File: src/rtl/bp_fpga_host_pkg.sv
// Shared NBF definitions for the FPGA host path: default-width packet layout,
// opcode constants for downstream stages and a word-count helper.
package bp_fpga_host_pkg;

  localparam int nbf_opcode_width_gp = 8;
  localparam int nbf_addr_width_gp   = 64;
  localparam int nbf_data_width_gp   = 64;

  // Field order puts the opcode in the LSBs, matching the host word order.
  typedef struct packed {
    logic [nbf_data_width_gp-1:0]   data;
    logic [nbf_addr_width_gp-1:0]   addr;
    logic [nbf_opcode_width_gp-1:0] opcode;
  } bp_fpga_host_nbf_s;

  localparam logic [7:0] nbf_op_write_4_gp = 8'h02;
  localparam logic [7:0] nbf_op_write_8_gp = 8'h03;
  localparam logic [7:0] nbf_op_read_4_gp  = 8'h12;
  localparam logic [7:0] nbf_op_read_8_gp  = 8'h13;
  localparam logic [7:0] nbf_op_fence_gp   = 8'hFE;
  localparam logic [7:0] nbf_op_finish_gp  = 8'hFF;

  function automatic int nbf_words(input int nbf_width, input int word_width);
    return (nbf_width + word_width - 1) / word_width;
  endfunction

endpackage

File: src/rtl/blackparrot_fpga_host_nbf_sipo.sv
// Host-word to NBF-packet deserializer: gathers words LSB-first into one packet,
// presents it on a valid/ready_and port and tracks packet count and pad errors.
module blackparrot_fpga_host_nbf_sipo
  import bp_fpga_host_pkg::*;
#(
  parameter int fifo_data_width_p  = 32,
  parameter int nbf_opcode_width_p = 8,
  parameter int nbf_addr_width_p   = 64,
  parameter int nbf_data_width_p   = 64
) (
  input  logic                          clk_i,
  input  logic                          reset_i,
  input  logic                          word_v_i,
  input  logic [fifo_data_width_p-1:0]  word_data_i,
  output logic                          word_ready_and_o,
  output logic                          nbf_v_o,
  output logic [nbf_opcode_width_p-1:0] nbf_opcode_o,
  output logic [nbf_addr_width_p-1:0]   nbf_addr_o,
  output logic [nbf_data_width_p-1:0]   nbf_data_o,
  input  logic                          nbf_ready_and_i,
  output logic [31:0]                   pkt_count_o,
  output logic                          pad_err_o
);

  localparam int nbf_width_lp = nbf_opcode_width_p + nbf_addr_width_p + nbf_data_width_p;
  localparam int words_lp     = nbf_words(nbf_width_lp, fifo_data_width_p);
  localparam int pad_lp       = words_lp * fifo_data_width_p - nbf_width_lp;
  localparam int cnt_width_lp = (words_lp > 1) ? $clog2(words_lp) : 1;

  localparam logic [0:0] state_collect = 1'b0;
  localparam logic [0:0] state_send    = 1'b1;

  typedef struct packed {
    logic [nbf_data_width_p-1:0]   data;
    logic [nbf_addr_width_p-1:0]   addr;
    logic [nbf_opcode_width_p-1:0] opcode;
  } nbf_s;

  logic [0:0]              state_reg, state_next;
  logic [cnt_width_lp-1:0] word_cnt_reg, word_cnt_next;
  logic [31:0]             pkt_count_reg;
  logic                    pad_err_reg;
  logic                    word_hs, nbf_hs, last_word, pad_nz;
  logic [nbf_width_lp-1:0] buffer;
  nbf_s                    nbf_cast;

  assign word_hs   = word_v_i & (state_reg == state_collect);
  assign nbf_hs    = nbf_ready_and_i & (state_reg == state_send);
  assign last_word = (word_cnt_reg == cnt_width_lp'(words_lp - 1));

  always_comb begin
    state_next    = state_reg;
    word_cnt_next = word_cnt_reg;
    case (state_reg)
      state_collect: begin
        if (word_hs) begin
          if (last_word) begin
            word_cnt_next = '0;
            state_next    = state_send;
          end else begin
            word_cnt_next = word_cnt_reg + cnt_width_lp'(1);
          end
        end
      end
      default: begin
        if (nbf_hs) state_next = state_collect;
      end
    endcase
  end

  always_ff @(posedge clk_i) begin
    if (reset_i) begin
      state_reg     <= state_collect;
      word_cnt_reg  <= '0;
      pkt_count_reg <= '0;
      pad_err_reg   <= 1'b0;
    end else begin
      state_reg    <= state_next;
      word_cnt_reg <= word_cnt_next;
      if (nbf_hs) pkt_count_reg <= pkt_count_reg + 32'd1;
      if (word_hs && last_word && pad_nz) pad_err_reg <= 1'b1;
    end
  end

  // One register per word slot; the top slot drops the pad bits, which are only
  // inspected on the fly for the error flag.
  for (genvar gi = 0; gi < words_lp; gi++) begin : g_slot
    localparam int slot_w = (gi == words_lp - 1) ? fifo_data_width_p - pad_lp : fifo_data_width_p;
    logic [slot_w-1:0] slot_reg;

    always_ff @(posedge clk_i) begin
      if (reset_i) begin
        slot_reg <= '0;
      end else if (word_hs && (word_cnt_reg == cnt_width_lp'(gi))) begin
        slot_reg <= word_data_i[slot_w-1:0];
      end
    end

    assign buffer[gi*fifo_data_width_p +: slot_w] = slot_reg;
  end

  if (pad_lp > 0) begin : g_pad
    assign pad_nz = |word_data_i[fifo_data_width_p-1 -: pad_lp];
  end else begin : g_no_pad
    assign pad_nz = 1'b0;
  end

  assign nbf_cast         = nbf_s'(buffer);
  assign word_ready_and_o = (state_reg == state_collect);
  assign nbf_v_o          = (state_reg == state_send);
  assign nbf_opcode_o     = nbf_cast.opcode;
  assign nbf_addr_o       = nbf_cast.addr;
  assign nbf_data_o       = nbf_cast.data;
  assign pkt_count_o      = pkt_count_reg;
  assign pad_err_o        = pad_err_reg;

`ifndef SYNTHESIS
  logic stall_reg;
  nbf_s held_reg;

  always_ff @(posedge clk_i) begin
    if (reset_i) begin
      stall_reg <= 1'b0;
      held_reg  <= '0;
    end else begin
      assert (fifo_data_width_p == 32) else $error("host word width must be 32");
      assert (nbf_width_lp <= words_lp * 32) else $error("packet wider than word buffer");
      if (stall_reg) assert (nbf_cast == held_reg) else $error("packet changed while stalled");
      stall_reg <= nbf_v_o & ~nbf_ready_and_i;
      held_reg  <= nbf_cast;
    end
  end
`endif

endmodule

File: config.mk
export PLATFORM = asap7
export DESIGN_NAME = blackparrot_fpga_host_nbf_sipo
export DESIGN_NICKNAME = d
export VERILOG_FILES = /design/src/rtl/bp_fpga_host_pkg.sv /design/src/rtl/blackparrot_fpga_host_nbf_sipo.sv
export SDC_FILE = /design/constraint.sdc
export NUM_CORES = 1
export LEC_CHECK = 0
export ABC_CLOCK_PERIOD_IN_PS = 470
export BUFFER_PORTS_ARGS = -buffer_cell BUFx2_ASAP7_75t_R
export CORE_UTILIZATION = 28
export CORNER = WC
export DETAILED_ROUTE_END_ITERATION = 10
export PLACE_DENSITY = 0.6
export SLEW_MARGIN = 20
export SYNTH_ARGS = -nofsm -noshare
export SYNTH_HDL_FRONTEND = slang
export SYNTH_SLANG_ARGS = --single-unit
export TNS_END_PERCENT = 100
File: constraint.sdc
# times in ps, capacitances in fF
create_clock -name clk_i -period 470 [get_ports clk_i]
set_input_delay 0 -clock clk_i [delete_from_list [all_inputs] [get_ports clk_i]]
set_output_delay 0 -clock clk_i [all_outputs]
set_load 2 [all_outputs]
======== Word level (Yosys, flattened, before mapping) ========
Cells that the tools add are included.
word-level totals
  flip-flop bits (word level) ............. 173
  bits of input ports ..................... 36
  word-level logic and storage cells ...... 32
operators by class
  add/sub/neg operators ................... 2
  equality and inequality tests ........... 4
  mux-type cells .......................... 5
  bitwise logic cells ..................... 3
  reductions and logical operators ........ 9
operators by type and width
  operator                 number
  $add A32 B1 Y32 const B  1
  $reduce_or A24 Y1        1
  $eq A3 B2 Y1 const B     2
  $logic_and A1 B1 Y1      6
  $mux W1                  4
  $add A3 B1 Y3 const B    1
  $eq A3 B1 Y1 const B     1
  $eq A3 B3 Y1 const B     1
  $logic_not A3 Y1         1
  $mux W3                  1
  $and A1 B1 Y1            2
  $reduce_and A2 Y1        1
  $not A1 Y1               1

======== Longest topological paths before layout ========
Gate-level depths: netlist of the first run.
  word-level depth ........................ 4
  depth in mapped cells ................... 8
  mapped depth without buffers ............ 5

======== Worst setup path after synthesis of the first run ========
Ideal clock, no wire load.
  path kind ............................... register to register
  start point ............................. register state_reg (netlist: nbf_v_o)
  end point ............................... register g_slot[3].slot_reg[10]
  arrival ................................. 422.8 ps
  slack ................................... 19.6 ps
  cell stages (with the launch flop) ...... 9
  path buffers ............................ 3
  period minus slack after synthesis ...... 450.4 ps
  cell sequence ........................... DFFHQNx1 AND2x2 NAND2x1 OR3x1 BUFx2 BUFx2 NAND2x1 OA211x2 BUFx2
on the way
  longest elaborated chain between the ends .. 3
ends and longest elaborated chain
  item                    RTL line                              text
  from (decl)             blackparrot_fpga_host_nbf_sipo.sv:39  logic [0:0] state_reg, state_next;
  from (signal assigned)  blackparrot_fpga_host_nbf_sipo.sv:73  state_reg <= state_collect;
  from (signal assigned)  blackparrot_fpga_host_nbf_sipo.sv:78  state_reg <= state_next;
  $not A1 Y1 (no line)    -
  $and A1 B1 Y1           blackparrot_fpga_host_nbf_sipo.sv:47  assign word_hs = word_v_i & (state_reg == state_collect);
  $logic_and A1 B1 Y1     blackparrot_fpga_host_nbf_sipo.sv:94  end else if (word_hs && (word_cnt_reg == cnt_width_lp'(gi))) begin
  to (signal assigned)    blackparrot_fpga_host_nbf_sipo.sv:95  slot_reg <= word_data_i[slot_w-1:0];
  to (decl)               blackparrot_fpga_host_nbf_sipo.sv:89  logic [slot_w-1:0] slot_reg;
Every way passes these cells.
A chain may end at the register's enable or synchronous reset.

======== Worst setup path in the final report of the first run ========
  start point ............................. register pkt_count_reg[7] (netlist: pkt_count_o[7])
  end point ............................... register pkt_count_reg[17] (netlist: pkt_count_o[17])
on the way
  longest elaborated chain between the ends .. 1
ends and longest elaborated chain
  item                    RTL line                              text
  from (decl)             blackparrot_fpga_host_nbf_sipo.sv:41  logic [31:0] pkt_count_reg;
  from (signal assigned)  blackparrot_fpga_host_nbf_sipo.sv:80  if (nbf_hs) pkt_count_reg <= pkt_count_reg + 32'd1;
  $add A32 B1 Y32         blackparrot_fpga_host_nbf_sipo.sv:80
Every way passes these cells.

==> qor.csv, run 1 <==
stage,metric,value,unit
routing,Post-DRT Antenna Nets,0,
routing,DR WL/cell,2.056,um
cts,clk root buf,BUFx4,
cts,CTS Buf Count,17,
sta,crit share post-route,94.01,%
grt,largest net degree at the start of global routing,85,
sta,fmax,2263,MHz
die,Initial Utilization,28.56,%
worst_setup_path,reg2reg end,pkt_count_o[17],
synthesis,#FFs+latches synth,173,
sta,setup TNS,0,ps
cells_and_area,fin nets,1240,
cts,TritonCTS clock tree,built,
cells_and_area,Area Overhead vs Synth,23.36,%
worst_setup_path,R2R Setup Slk,28,ps
worst_setup_path,Crit. End Element,flop,
cells_and_area,share of layout cells above drive strength 1,53.00,%
cts,clock slew at reported path FFs,27,ps
cts,htree depth,4,
sta,Setup Viol. Count Final,0,
cells_and_area,design area,142.5,um2
placed_design,DP Area,123.8,um2
routing,Residual DRC,0,
pwr,VDD IR max,0.002261,V
worst_setup_path,critical path arrival,557,ps
worst_setup_path,Crit Path Class,flop to flop,
routing,M3 WL,1248,um
hold_path,Hold WC Path Type,input port to flop,
worst_setup_path,CP endpoint,pkt_count_o[17],
worst_setup_path,worst-path maximum fanout,10,
cells_and_area,area of the multi-input gates,43.62,um2
worst_setup_path,reg2reg path depth,5,
synthesis,Yosys cell types,23,
worst_setup_path,R2R Path Start,pkt_count_o[7],
grt,first-pass GRT wire length,4292,um
sta,RSZ-0062 raised after global routing,no,
worst_setup_path,Critical Path RT,585,ps
routing,max layer used,M5,
synthesis,Mapped Area,115.5,um2
routing,1st-iter DRT viols,169,
synthesis,Mapped Nets,996,
sta,Pins Over Slew Limit,0,
cells_and_area,diode count,0,
placed_design,routability cong.,0.5343,
routing,post-DR vias/cell,6.330,
die,Core Region,404.6,um2
run,max cap viols,0,
routing,TritonRoute pass-1 iters,3,
worst_setup_path,crit path from,pkt_count_o[7],
grt,number of global-route vias before repair,8118,
routing,M2 wire length,1204,um
run_status,run status,completed,
grt,total gr overflow,0,
cts,Worst-Skew Late Latency,137,ps
placed_design,detailed-placement wirelength estimate,1832,um
routing,Vias,8641,
cells_and_area,FILL cells,1879,
routing,total wire length,2807,um
die,I/O pins,207,
die,Die Span X,22.31,um
pwr,cell leakage power,2040,nW
pwr,overall power,785.0,uW
cells_and_area,Reg area,50.45,um2
sta,final worst path period need,441.8,ps
synthesis,Syn Area/Cell,0.1204,um2
sta,hold_ws,9.692,ps
cts,# clock sinks,173,
cts,CTS Buffer Depth,2,
pwr,pwr dens,5508,nW/um2
synthesis,post-synthesis sequential area ratio,43.66,%
die,die height,22.31,um
die,FP Rows,74,
placed_design,Buffers on Ports,206,
cells_and_area,max reg flops,136,
sta,Max-slew headroom,35.78,%
die,die area,497.9,um2
grt,Total GRT Usage,6.906,%
synthesis,Mapped Cells,960,
sta,final hold violations,0,
sta,Worst Skew,8.367,ps
synthesis,"Warnings, synthesis",1,
routing,M4 WL,246,um
worst_setup_path,CP startpoint kind,flop,
sta,slew of the pin with the lowest slew margin,205.5,ps
worst min-delay path by stage:
stage                            end  slack (ps)      startpoint  cells after the start
6_report       g_slot[2].slot_reg[8]          10  word_data_i[8]                      5
5_1_grt        g_slot[2].slot_reg[8]         0.4  word_data_i[8]                      5
4_1_cts        g_slot[3].slot_reg[9]         0.5  word_data_i[9]                      5
3_5_place_dp         word_cnt_reg[2]          35         reset_i                      2
3_3_place_gp         word_cnt_reg[2]          35         reset_i                      2
2_1_floorplan        word_cnt_reg[2]          -9         reset_i                      1
worst max-delay path: stages (launching register included):
cell and delay, ps:
DFFHQNx1 85, OR3x1 54, OR5x1 114, OR5x2 95
XNOR2x2 46, AND2x2 28
per-layer routing:
metal  track usage [%]  vias up
M1                   -     3428
M2               15.70     4597
M3               12.47      479
M4               3.375      137
M5               2.501        0
M6                   0        0
M7                   0        -
logic make-up (layout without fill, tap and decap cells):
| kind of cell | Yosys count | in the layout | synth area share (%) |
|---|---|---|---|
| buf+inv | 364 | 621 | 18.59 |
| compound gates | 157 | 157 | 15.63 |
| simple gates | 248 | 248 | 19.60 |
| flops | 173 | 173 | 43.66 |
| xor+xnor | 18 | 18 | 2.524 |
power by group:
group | internal [mW] | total, mW | leakage, nW | switching, mW
clock network | 0.164 | 0.309 | 110 | 0.145
registers | 0.363 | 0.373 | 450 | 0.00944
logic | 0.0523 | 0.103 | 1480 | 0.0491
area by class of cell:
class | instances | area share [%]
sequential | 173 | 35.39
multi-input combinational | 423 | 30.61
timing repair buffer | 413 | 21.41
inverter | 176 | 5.432
clock buffer | 21 | 3.038
tap | 148 | 3.028
clock inverter | 11 | 1.095
layout by cell type (no fill, tap or decap), drive strengths merged:
| cell type | n |
|---|---|
| BUF | 434 |
| INV | 185 |
| DFFHQN | 173 |
| OA211 | 136 |
| NAND2 | 134 |
| OR3 | 30 |
| AND2 | 21 |
| OR4 | 19 |
| XNOR2 | 18 |
| AND3 | 14 |
| OR2 | 13 |
| OR5 | 13 |
| OAI21 | 9 |
| AO21 | 7 |
| OA21 | 3 |
| NOR3 | 2 |
| NOR2 | 2 |
| AOI21 | 2 |
| CKINVDC | 2 |
metrics by stage:
step	std cells	setup slack, ps	util [%]
3_5_place_dp	1158	26.73	30.61
5_1_grt	1365	16.15	35.23
6_report	1365	28.17	35.23
2_1_floorplan	960	19.59	-
4_1_cts	1360	15.68	35.13
3_3_place_gp	1158	29.12	30.61
cell usage after synthesis, drive strengths merged:
cell | instances | area share [%]
DFFHQN | 173 | 44
OR5 | 13 | 1.3
NOR3 | 2 | 0.28
BUF | 188 | 12
AOI21 | 2 | 0.20
XNOR2 | 18 | 2.5
INV | 176 | 6.7
OA21 | 3 | 0.26
OR3 | 30 | 2.3
OR2 | 13 | 0.98
OA211 | 136 | 14
AND3 | 14 | 1.1
OAI21 | 9 | 0.91
AO21 | 7 | 0.53
NAND2 | 134 | 10
OR4 | 19 | 1.7
NOR2 | 2 | 0.15
AND2 | 21 | 1.6
what timing repair did:
action	CTS	global route
setup buffers	0	2
hold buffers	170	3
endpoints found under the setup margin	0	10
resized for setup	0	2
endpoints found under the hold margin	143	7
(Power assumes the default switching activity.)
==> run 2, diff against run 1 <==
--- a/config.mk
+++ b/config.mk
@@ -10,7 +10,9 @@
 export CORE_UTILIZATION = 28
 export CORNER = WC
 export DETAILED_ROUTE_END_ITERATION = 10
+export MAX_ROUTING_LAYER = M5
 export PLACE_DENSITY = 0.6
+export SKIP_CTS_REPAIR_TIMING = 1
 export SLEW_MARGIN = 20
 export SYNTH_ARGS = -nofsm -noshare
 export SYNTH_HDL_FRONTEND = slang
==> qor.csv, run 2 (synthesis results as in run 1) <==
stage,metric,value,unit
run_status,run status,completed,
routing,DR WL/cell,2.070,um
routing,1st-iter DRT viols,160,
cts,htree depth,4,
cells_and_area,max reg flops,136,
routing,total wire length,2762,um
cells_and_area,fin nets,1209,
cells_and_area,Layout Cells excl Fill,1334,
sta,Pins Over Slew Limit,0,
routing,M3 WL,1229,um
hold_path,Hold Crit Endpoint,g_slot[2].slot_reg[18],
worst_setup_path,reg2reg end,g_slot[3].slot_reg[24],
sta,slew of the pin with the lowest slew margin,209.3,ps
hold_path,hold path startpoint,word_data_i[18],
routing,TritonRoute pass-1 iters,4,
sta,crit share post-route,96.17,%
worst_setup_path,worst-path maximum fanout,28,
pwr,overall power,773.0,uW
sta,fmax,2212,MHz
die,Die Span X,22.31,um
worst_setup_path,CP startpoint kind,flop,
grt,Total GRT Usage,8.153,%
cts,clock slew at reported path FFs,28,ps
die,Core Region,404.6,um2
hold_path,Hold WC Path Type,input port to flop,
sta,Setup Viol. Count Final,0,
grt,total gr overflow,0,
hold_path,WHS Path Cells,5,
grt,largest net degree at the start of global routing,85,
cells_and_area,most common library cell in the layout ignoring fill and taps,BUFx2,
pwr,pwr dens,5503,nW/um2
sta,Worst Skew,7.744,ps
cells_and_area,FILL cells,1903,
die,FP Rows,74,
routing,Vias,8463,
cells_and_area,Area Overhead vs Synth,21.58,%
die,I/O pins,207,
die,die area,497.9,um2
die,die height,22.31,um
cells_and_area,share of layout cells above drive strength 1,51.77,%
routing,M2 wire length,1191,um
routing,post-DR vias/cell,6.344,
worst_setup_path,Crit. End Element,flop,
sta,setup TNS,0,ps
sta,post-route setup slack,18.01,ps
placed_design,detailed-placement wirelength estimate,1828,um
cells_and_area,fin util,34.72,%
worst_setup_path,R2R Setup Slk,18,ps
routing,M4 WL,224,um
routing,Post-DRT Antenna Nets,0,
sta,Max-slew headroom,34.60,%
run,max cap viols,0,
sta,RSZ-0062 raised after global routing,no,
cts,TritonCTS clock tree,built,
worst_setup_path,Crit Path Class,flop to flop,
cells_and_area,diode count,0,
cts,# clock sinks,173,
worst_setup_path,critical path arrival,577,ps
cts,Worst-Skew Late Latency,130,ps
pwr,cell leakage power,1993,nW
routing,Residual DRC,0,
cts,CTS Buffer Depth,2,
worst_setup_path,R2R Path Start,nbf_v_o,
grt,number of global-route vias before repair,7187,
grt,first-pass GRT wire length,3937,um
worst_setup_path,reg2reg path depth,7,
pwr,VDD IR max,0.002209,V
sta,final worst path period need,452.0,ps
placed_design,DP Area,123.8,um2
cells_and_area,design area,140.5,um2
cells_and_area,most frequent cells in the layout,"BUFx2, INVx1, DFFHQNx1",
placed_design,routability cong.,0.5709,
die,Initial Utilization,28.56,%
placed_design,pre-CTS worst setup slack,24.75,ps
sta,final hold violations,0,
cts,CTS Buf Count,17,
placed_design,Buffers on Ports,206,
sta,hold_ws,9.210,ps
worst_setup_path,Critical Path RT,595,ps
cts,clk root buf,BUFx4,
placed_design,Post-Place Cells,1157,
==> run 2: cell types whose count changed in the layout (fill, tap and decap cells not counted) <==
cell	previous run	this run
INVx6	4	0
BUFx3	1	2
INVx5	3	4
INVx3	2	4
BUFx2	403	373
BUFx4	3	1
CKINVDCx5p33	2	3
CKINVDCx6p67	0	1
BUFx10	18	17
==> run 2: worst max path at each step <==
stage                              start                      to  cells past startpoint
after global placement    pkt_count_o[7]         pkt_count_o[17]                      5
after detailed placement  pkt_count_o[0]          pkt_count_o[7]                      6
after global routing             nbf_v_o  g_slot[1].slot_reg[22]                      7
after floorplan                  nbf_v_o  g_slot[3].slot_reg[10]                      8
after CTS                 pkt_count_o[0]          pkt_count_o[7]                      6
final                            nbf_v_o  g_slot[3].slot_reg[24]                      7
==> run 2: final cells by class <==
class / count / area, um2 / share of cell area, %
repair buffers: 382 / 28.21 / 20.08
well taps: 148 / 4.316 / 3.072
inverters: 176 / 7.742 / 5.511
clock buffers: 20 / 4.126 / 2.937
flip-flops and latches: 173 / 50.45 / 35.91
clock inverters: 12 / 2.012 / 1.432
multi-input cells: 423 / 43.62 / 31.05
==> run 2: power by group <==
part / internal, mW / switching, mW / total [mW] / leakage, nW
clock: 0.156 / 0.143 / 0.299 / 105
sequential: 0.363 / 0.00941 / 0.373 / 450
combinational: 0.0504 / 0.0487 / 0.101 / 1440
==> run 2: metal layers <==
| layer | vias up | part of all wire, % | GRT usage, % |
|---|---|---|---|
| M7 | - | 0 | - |
| M3 | 472 | 44 | 10.92 |
| M2 | 4493 | 43 | 14.84 |
| M5 | 0 | 4.2 | 2.493 |
| M4 | 132 | 8.1 | 2.711 |
| M1 | 3366 | - | - |
| M6 | 0 | 0 | - |
==> run 2: worst max-delay path, stage by stage (launching register included) <==
cell      delay (ps)
DFFHQNx1         116
AND2x2            58
NAND2x1           29
OR3x1             41
BUFx3             76
NAND2x1           23
OA211x2           58
BUFx2             31
==> run 3, diff against run 2 <==
--- a/config.mk
+++ b/config.mk
@@ -7,11 +7,11 @@
 export LEC_CHECK = 0
 export ABC_CLOCK_PERIOD_IN_PS = 470
 export BUFFER_PORTS_ARGS = -buffer_cell BUFx2_ASAP7_75t_R
-export CORE_UTILIZATION = 28
+export CORE_UTILIZATION = 55
 export CORNER = WC
 export DETAILED_ROUTE_END_ITERATION = 10
 export MAX_ROUTING_LAYER = M5
-export PLACE_DENSITY = 0.6
+export PLACE_DENSITY = 0.93
 export SKIP_CTS_REPAIR_TIMING = 1
 export SLEW_MARGIN = 20
 export SYNTH_ARGS = -nofsm -noshare
==> qor.csv, run 3 (synthesis results as in run 1) <==
stage,metric,value,unit
run_status,run status,completed,
worst_setup_path,Crit Path Class,flop to flop,
routing,Post-DRT Antenna Nets,0,
worst_setup_path,critical path arrival,574,ps
pwr,P_sw,203.4,uW
sta,Max-slew headroom,42.71,%
worst_setup_path,R2R Setup Slk,13,ps
cts,# clock sinks,173,
worst_setup_path,CP startpoint kind,flop,
cts,htree depth,4,
routing,1st-iter DRT viols,210,
worst_setup_path,crit path from,nbf_v_o,
pwr,Gate power share,12.7,%
sta,slew of the pin with the lowest slew margin,183.3,ps
cells_and_area,diode count,0,
die,I/O pins,207,
worst_setup_path,reg2reg path depth,7,
worst_setup_path,worst-path maximum fanout,32,
sta,Setup Viol. Count Final,0,
cts,TritonCTS clock tree,built,
die,FP Rows,53,
sta,setup TNS,0,ps
worst_setup_path,critical path's slowest cell,DFFHQNx1,
cts,CTS Buf Count,17,
pwr,internal power,585.2,uW
cells_and_area,FILL cells,875,
grt,M2 GRT Util,23.62,%
worst_setup_path,Crit. End Element,flop,
hold_path,Hold Crit Endpoint,word_cnt_reg[1],
grt,number of global-route vias before repair,7223,
sta,crit share post-route,97.15,%
die,die area,272.1,um2
grt,largest net degree at the start of global routing,71,
placed_design,routability cong.,0.6097,
grt,total gr overflow,0,
cts,Worst-Skew Late Latency,125,ps
placed_design,Buffers on Ports,206,
worst_setup_path,Critical Path RT,588,ps
sta,fmax,2190,MHz
pwr,cell leakage power,2004,nW
cells_and_area,most frequent cells in the layout,"BUFx2, INVx1, DFFHQNx1",
die,Initial Utilization,56.00,%
routing,Residual DRC,0,
worst_setup_path,Most Frequent Cell on Critical Path,NAND2x1,
die,Die Span X,16.49,um
routing,TritonRoute pass-1 iters,4,
cells_and_area,Layout Cells excl Fill,1286,
sta,final worst path period need,456.6,ps
hold_path,hold path startpoint,word_v_i,
hold_path,WHS Path Cells,6,
worst_setup_path,R2R Path Start,nbf_v_o,
pwr,Sw Ratio,25.73,%
grt,routing usage on M3,18.38,%
pwr,overall power,790.6,uW
placed_design,DP Area,122.3,um2
worst_setup_path,CP cell instances,"AND2x2, NAND2x1, OR3x1, BUFx3, NAND2x1, OA211x2, BUFx2",
pwr,Clk network pwr share,40.0,%
grt,first-pass GRT wire length,3505,um
cells_and_area,max reg flops,136,
cells_and_area,most common library cell in the layout ignoring fill and taps,BUFx2,
worst_setup_path,"slowest stage delay, CP",114,ps
die,Core Region,206.3,um2
sta,Worst Skew,9.466,ps
pwr,VDD IR max,0.002744,V
pwr,pwr dens,5669,nW/um2
placed_design,Post-Place Cells,1112,
sta,Pins Over Slew Limit,0,
hold_path,Hold WC Path Type,input port to flop,
cells_and_area,Area Overhead vs Synth,20.71,%
cts,clock slew at reported path FFs,26,ps
pwr,sequential share of power,47.3,%
sta,hold_ws,11.57,ps
cts,clk root buf,BUFx4,
routing,DR WL/cell,1.998,um
worst_setup_path,reg2reg end,g_slot[1].slot_reg[8],
placed_design,detailed-placement wirelength estimate,1630,um
sta,RSZ-0062 raised after global routing,no,
routing,total wire length,2570,um
grt,Total GRT Usage,12.96,%
routing,post-DR vias/cell,6.726,
routing,Vias,8650,
cts,CTS Buffer Depth,2,
cells_and_area,design area,139.5,um2
run,max cap viols,0,
die,die height,16.49,um
cells_and_area,fin nets,1203,
grt,M4 Use GR,3.254,%
sta,final hold violations,0,
grt,"Most Used Layer, Global Route",M2,
cells_and_area,share of layout cells above drive strength 1,51.53,%
## run 3: power by group through the flow
stage	registers (mW)	clock network (mW)	logic [mW]
floorplan	0.385	0	0.0695
detailed placement	0.386	0	0.0829
finish	0.374	0.316	0.101
CTS	0.374	0.318	0.0833
global placement	0.385	0	0.0817
global route	0.375	0.329	0.105
## run 3: final cells by class
type	count	area [um2]	area share [%]
Inverter	176	7.742	5.551
Timing Repair Buffer	376	27.79	19.92
Multi-Input combinational cell	423	43.62	31.28
Clock inverter	11	2.304	1.652
Sequential cell	173	50.45	36.17
Tap cell	106	3.091	2.216
Clock buffer	21	4.476	3.209
## run 3: metal layers
| metal | part of all wire [%] | wire length, um |
|---|---|---|
| M4 | 12 | 297 |
| M6 | 0 | 0 |
| M5 | 4.4 | 113 |
| M2 | 36 | 924 |
| M3 | 48 | 1233 |
| M7 | 0 | 0 |
## run 3: worst max-delay path by stage
stage / depth (start not counted) / to / slack [ps]
final: 7 / g_slot[1].slot_reg[8] / 13
after global placement: 6 / pkt_count_o[7] / 35
after CTS: 6 / pkt_count_o[7] / 27
after detailed placement: 6 / pkt_count_o[7] / 28
after global routing: 7 / g_slot[1].slot_reg[8] / 2
after floorplan: 8 / g_slot[3].slot_reg[10] / 20
## run 3: through the flow
stage	worst slack, ps	utilization [%]
2_1_floorplan	19.59	-
3_5_place_dp	27.95	59.30
3_3_place_gp	34.59	59.30
6_report	13.39	67.60
4_1_cts	27.42	62.58
5_1_grt	2.224	67.60
## run 3: worst max-delay path: cells and delay by family, from the launching register on
| family | cells | cell delay (ps) |
|---|---|---|
| simple gates | 4 | 154 |
| buf+inv | 2 | 115 |
| flops | 1 | 114 |
| compound gates | 1 | 62 |
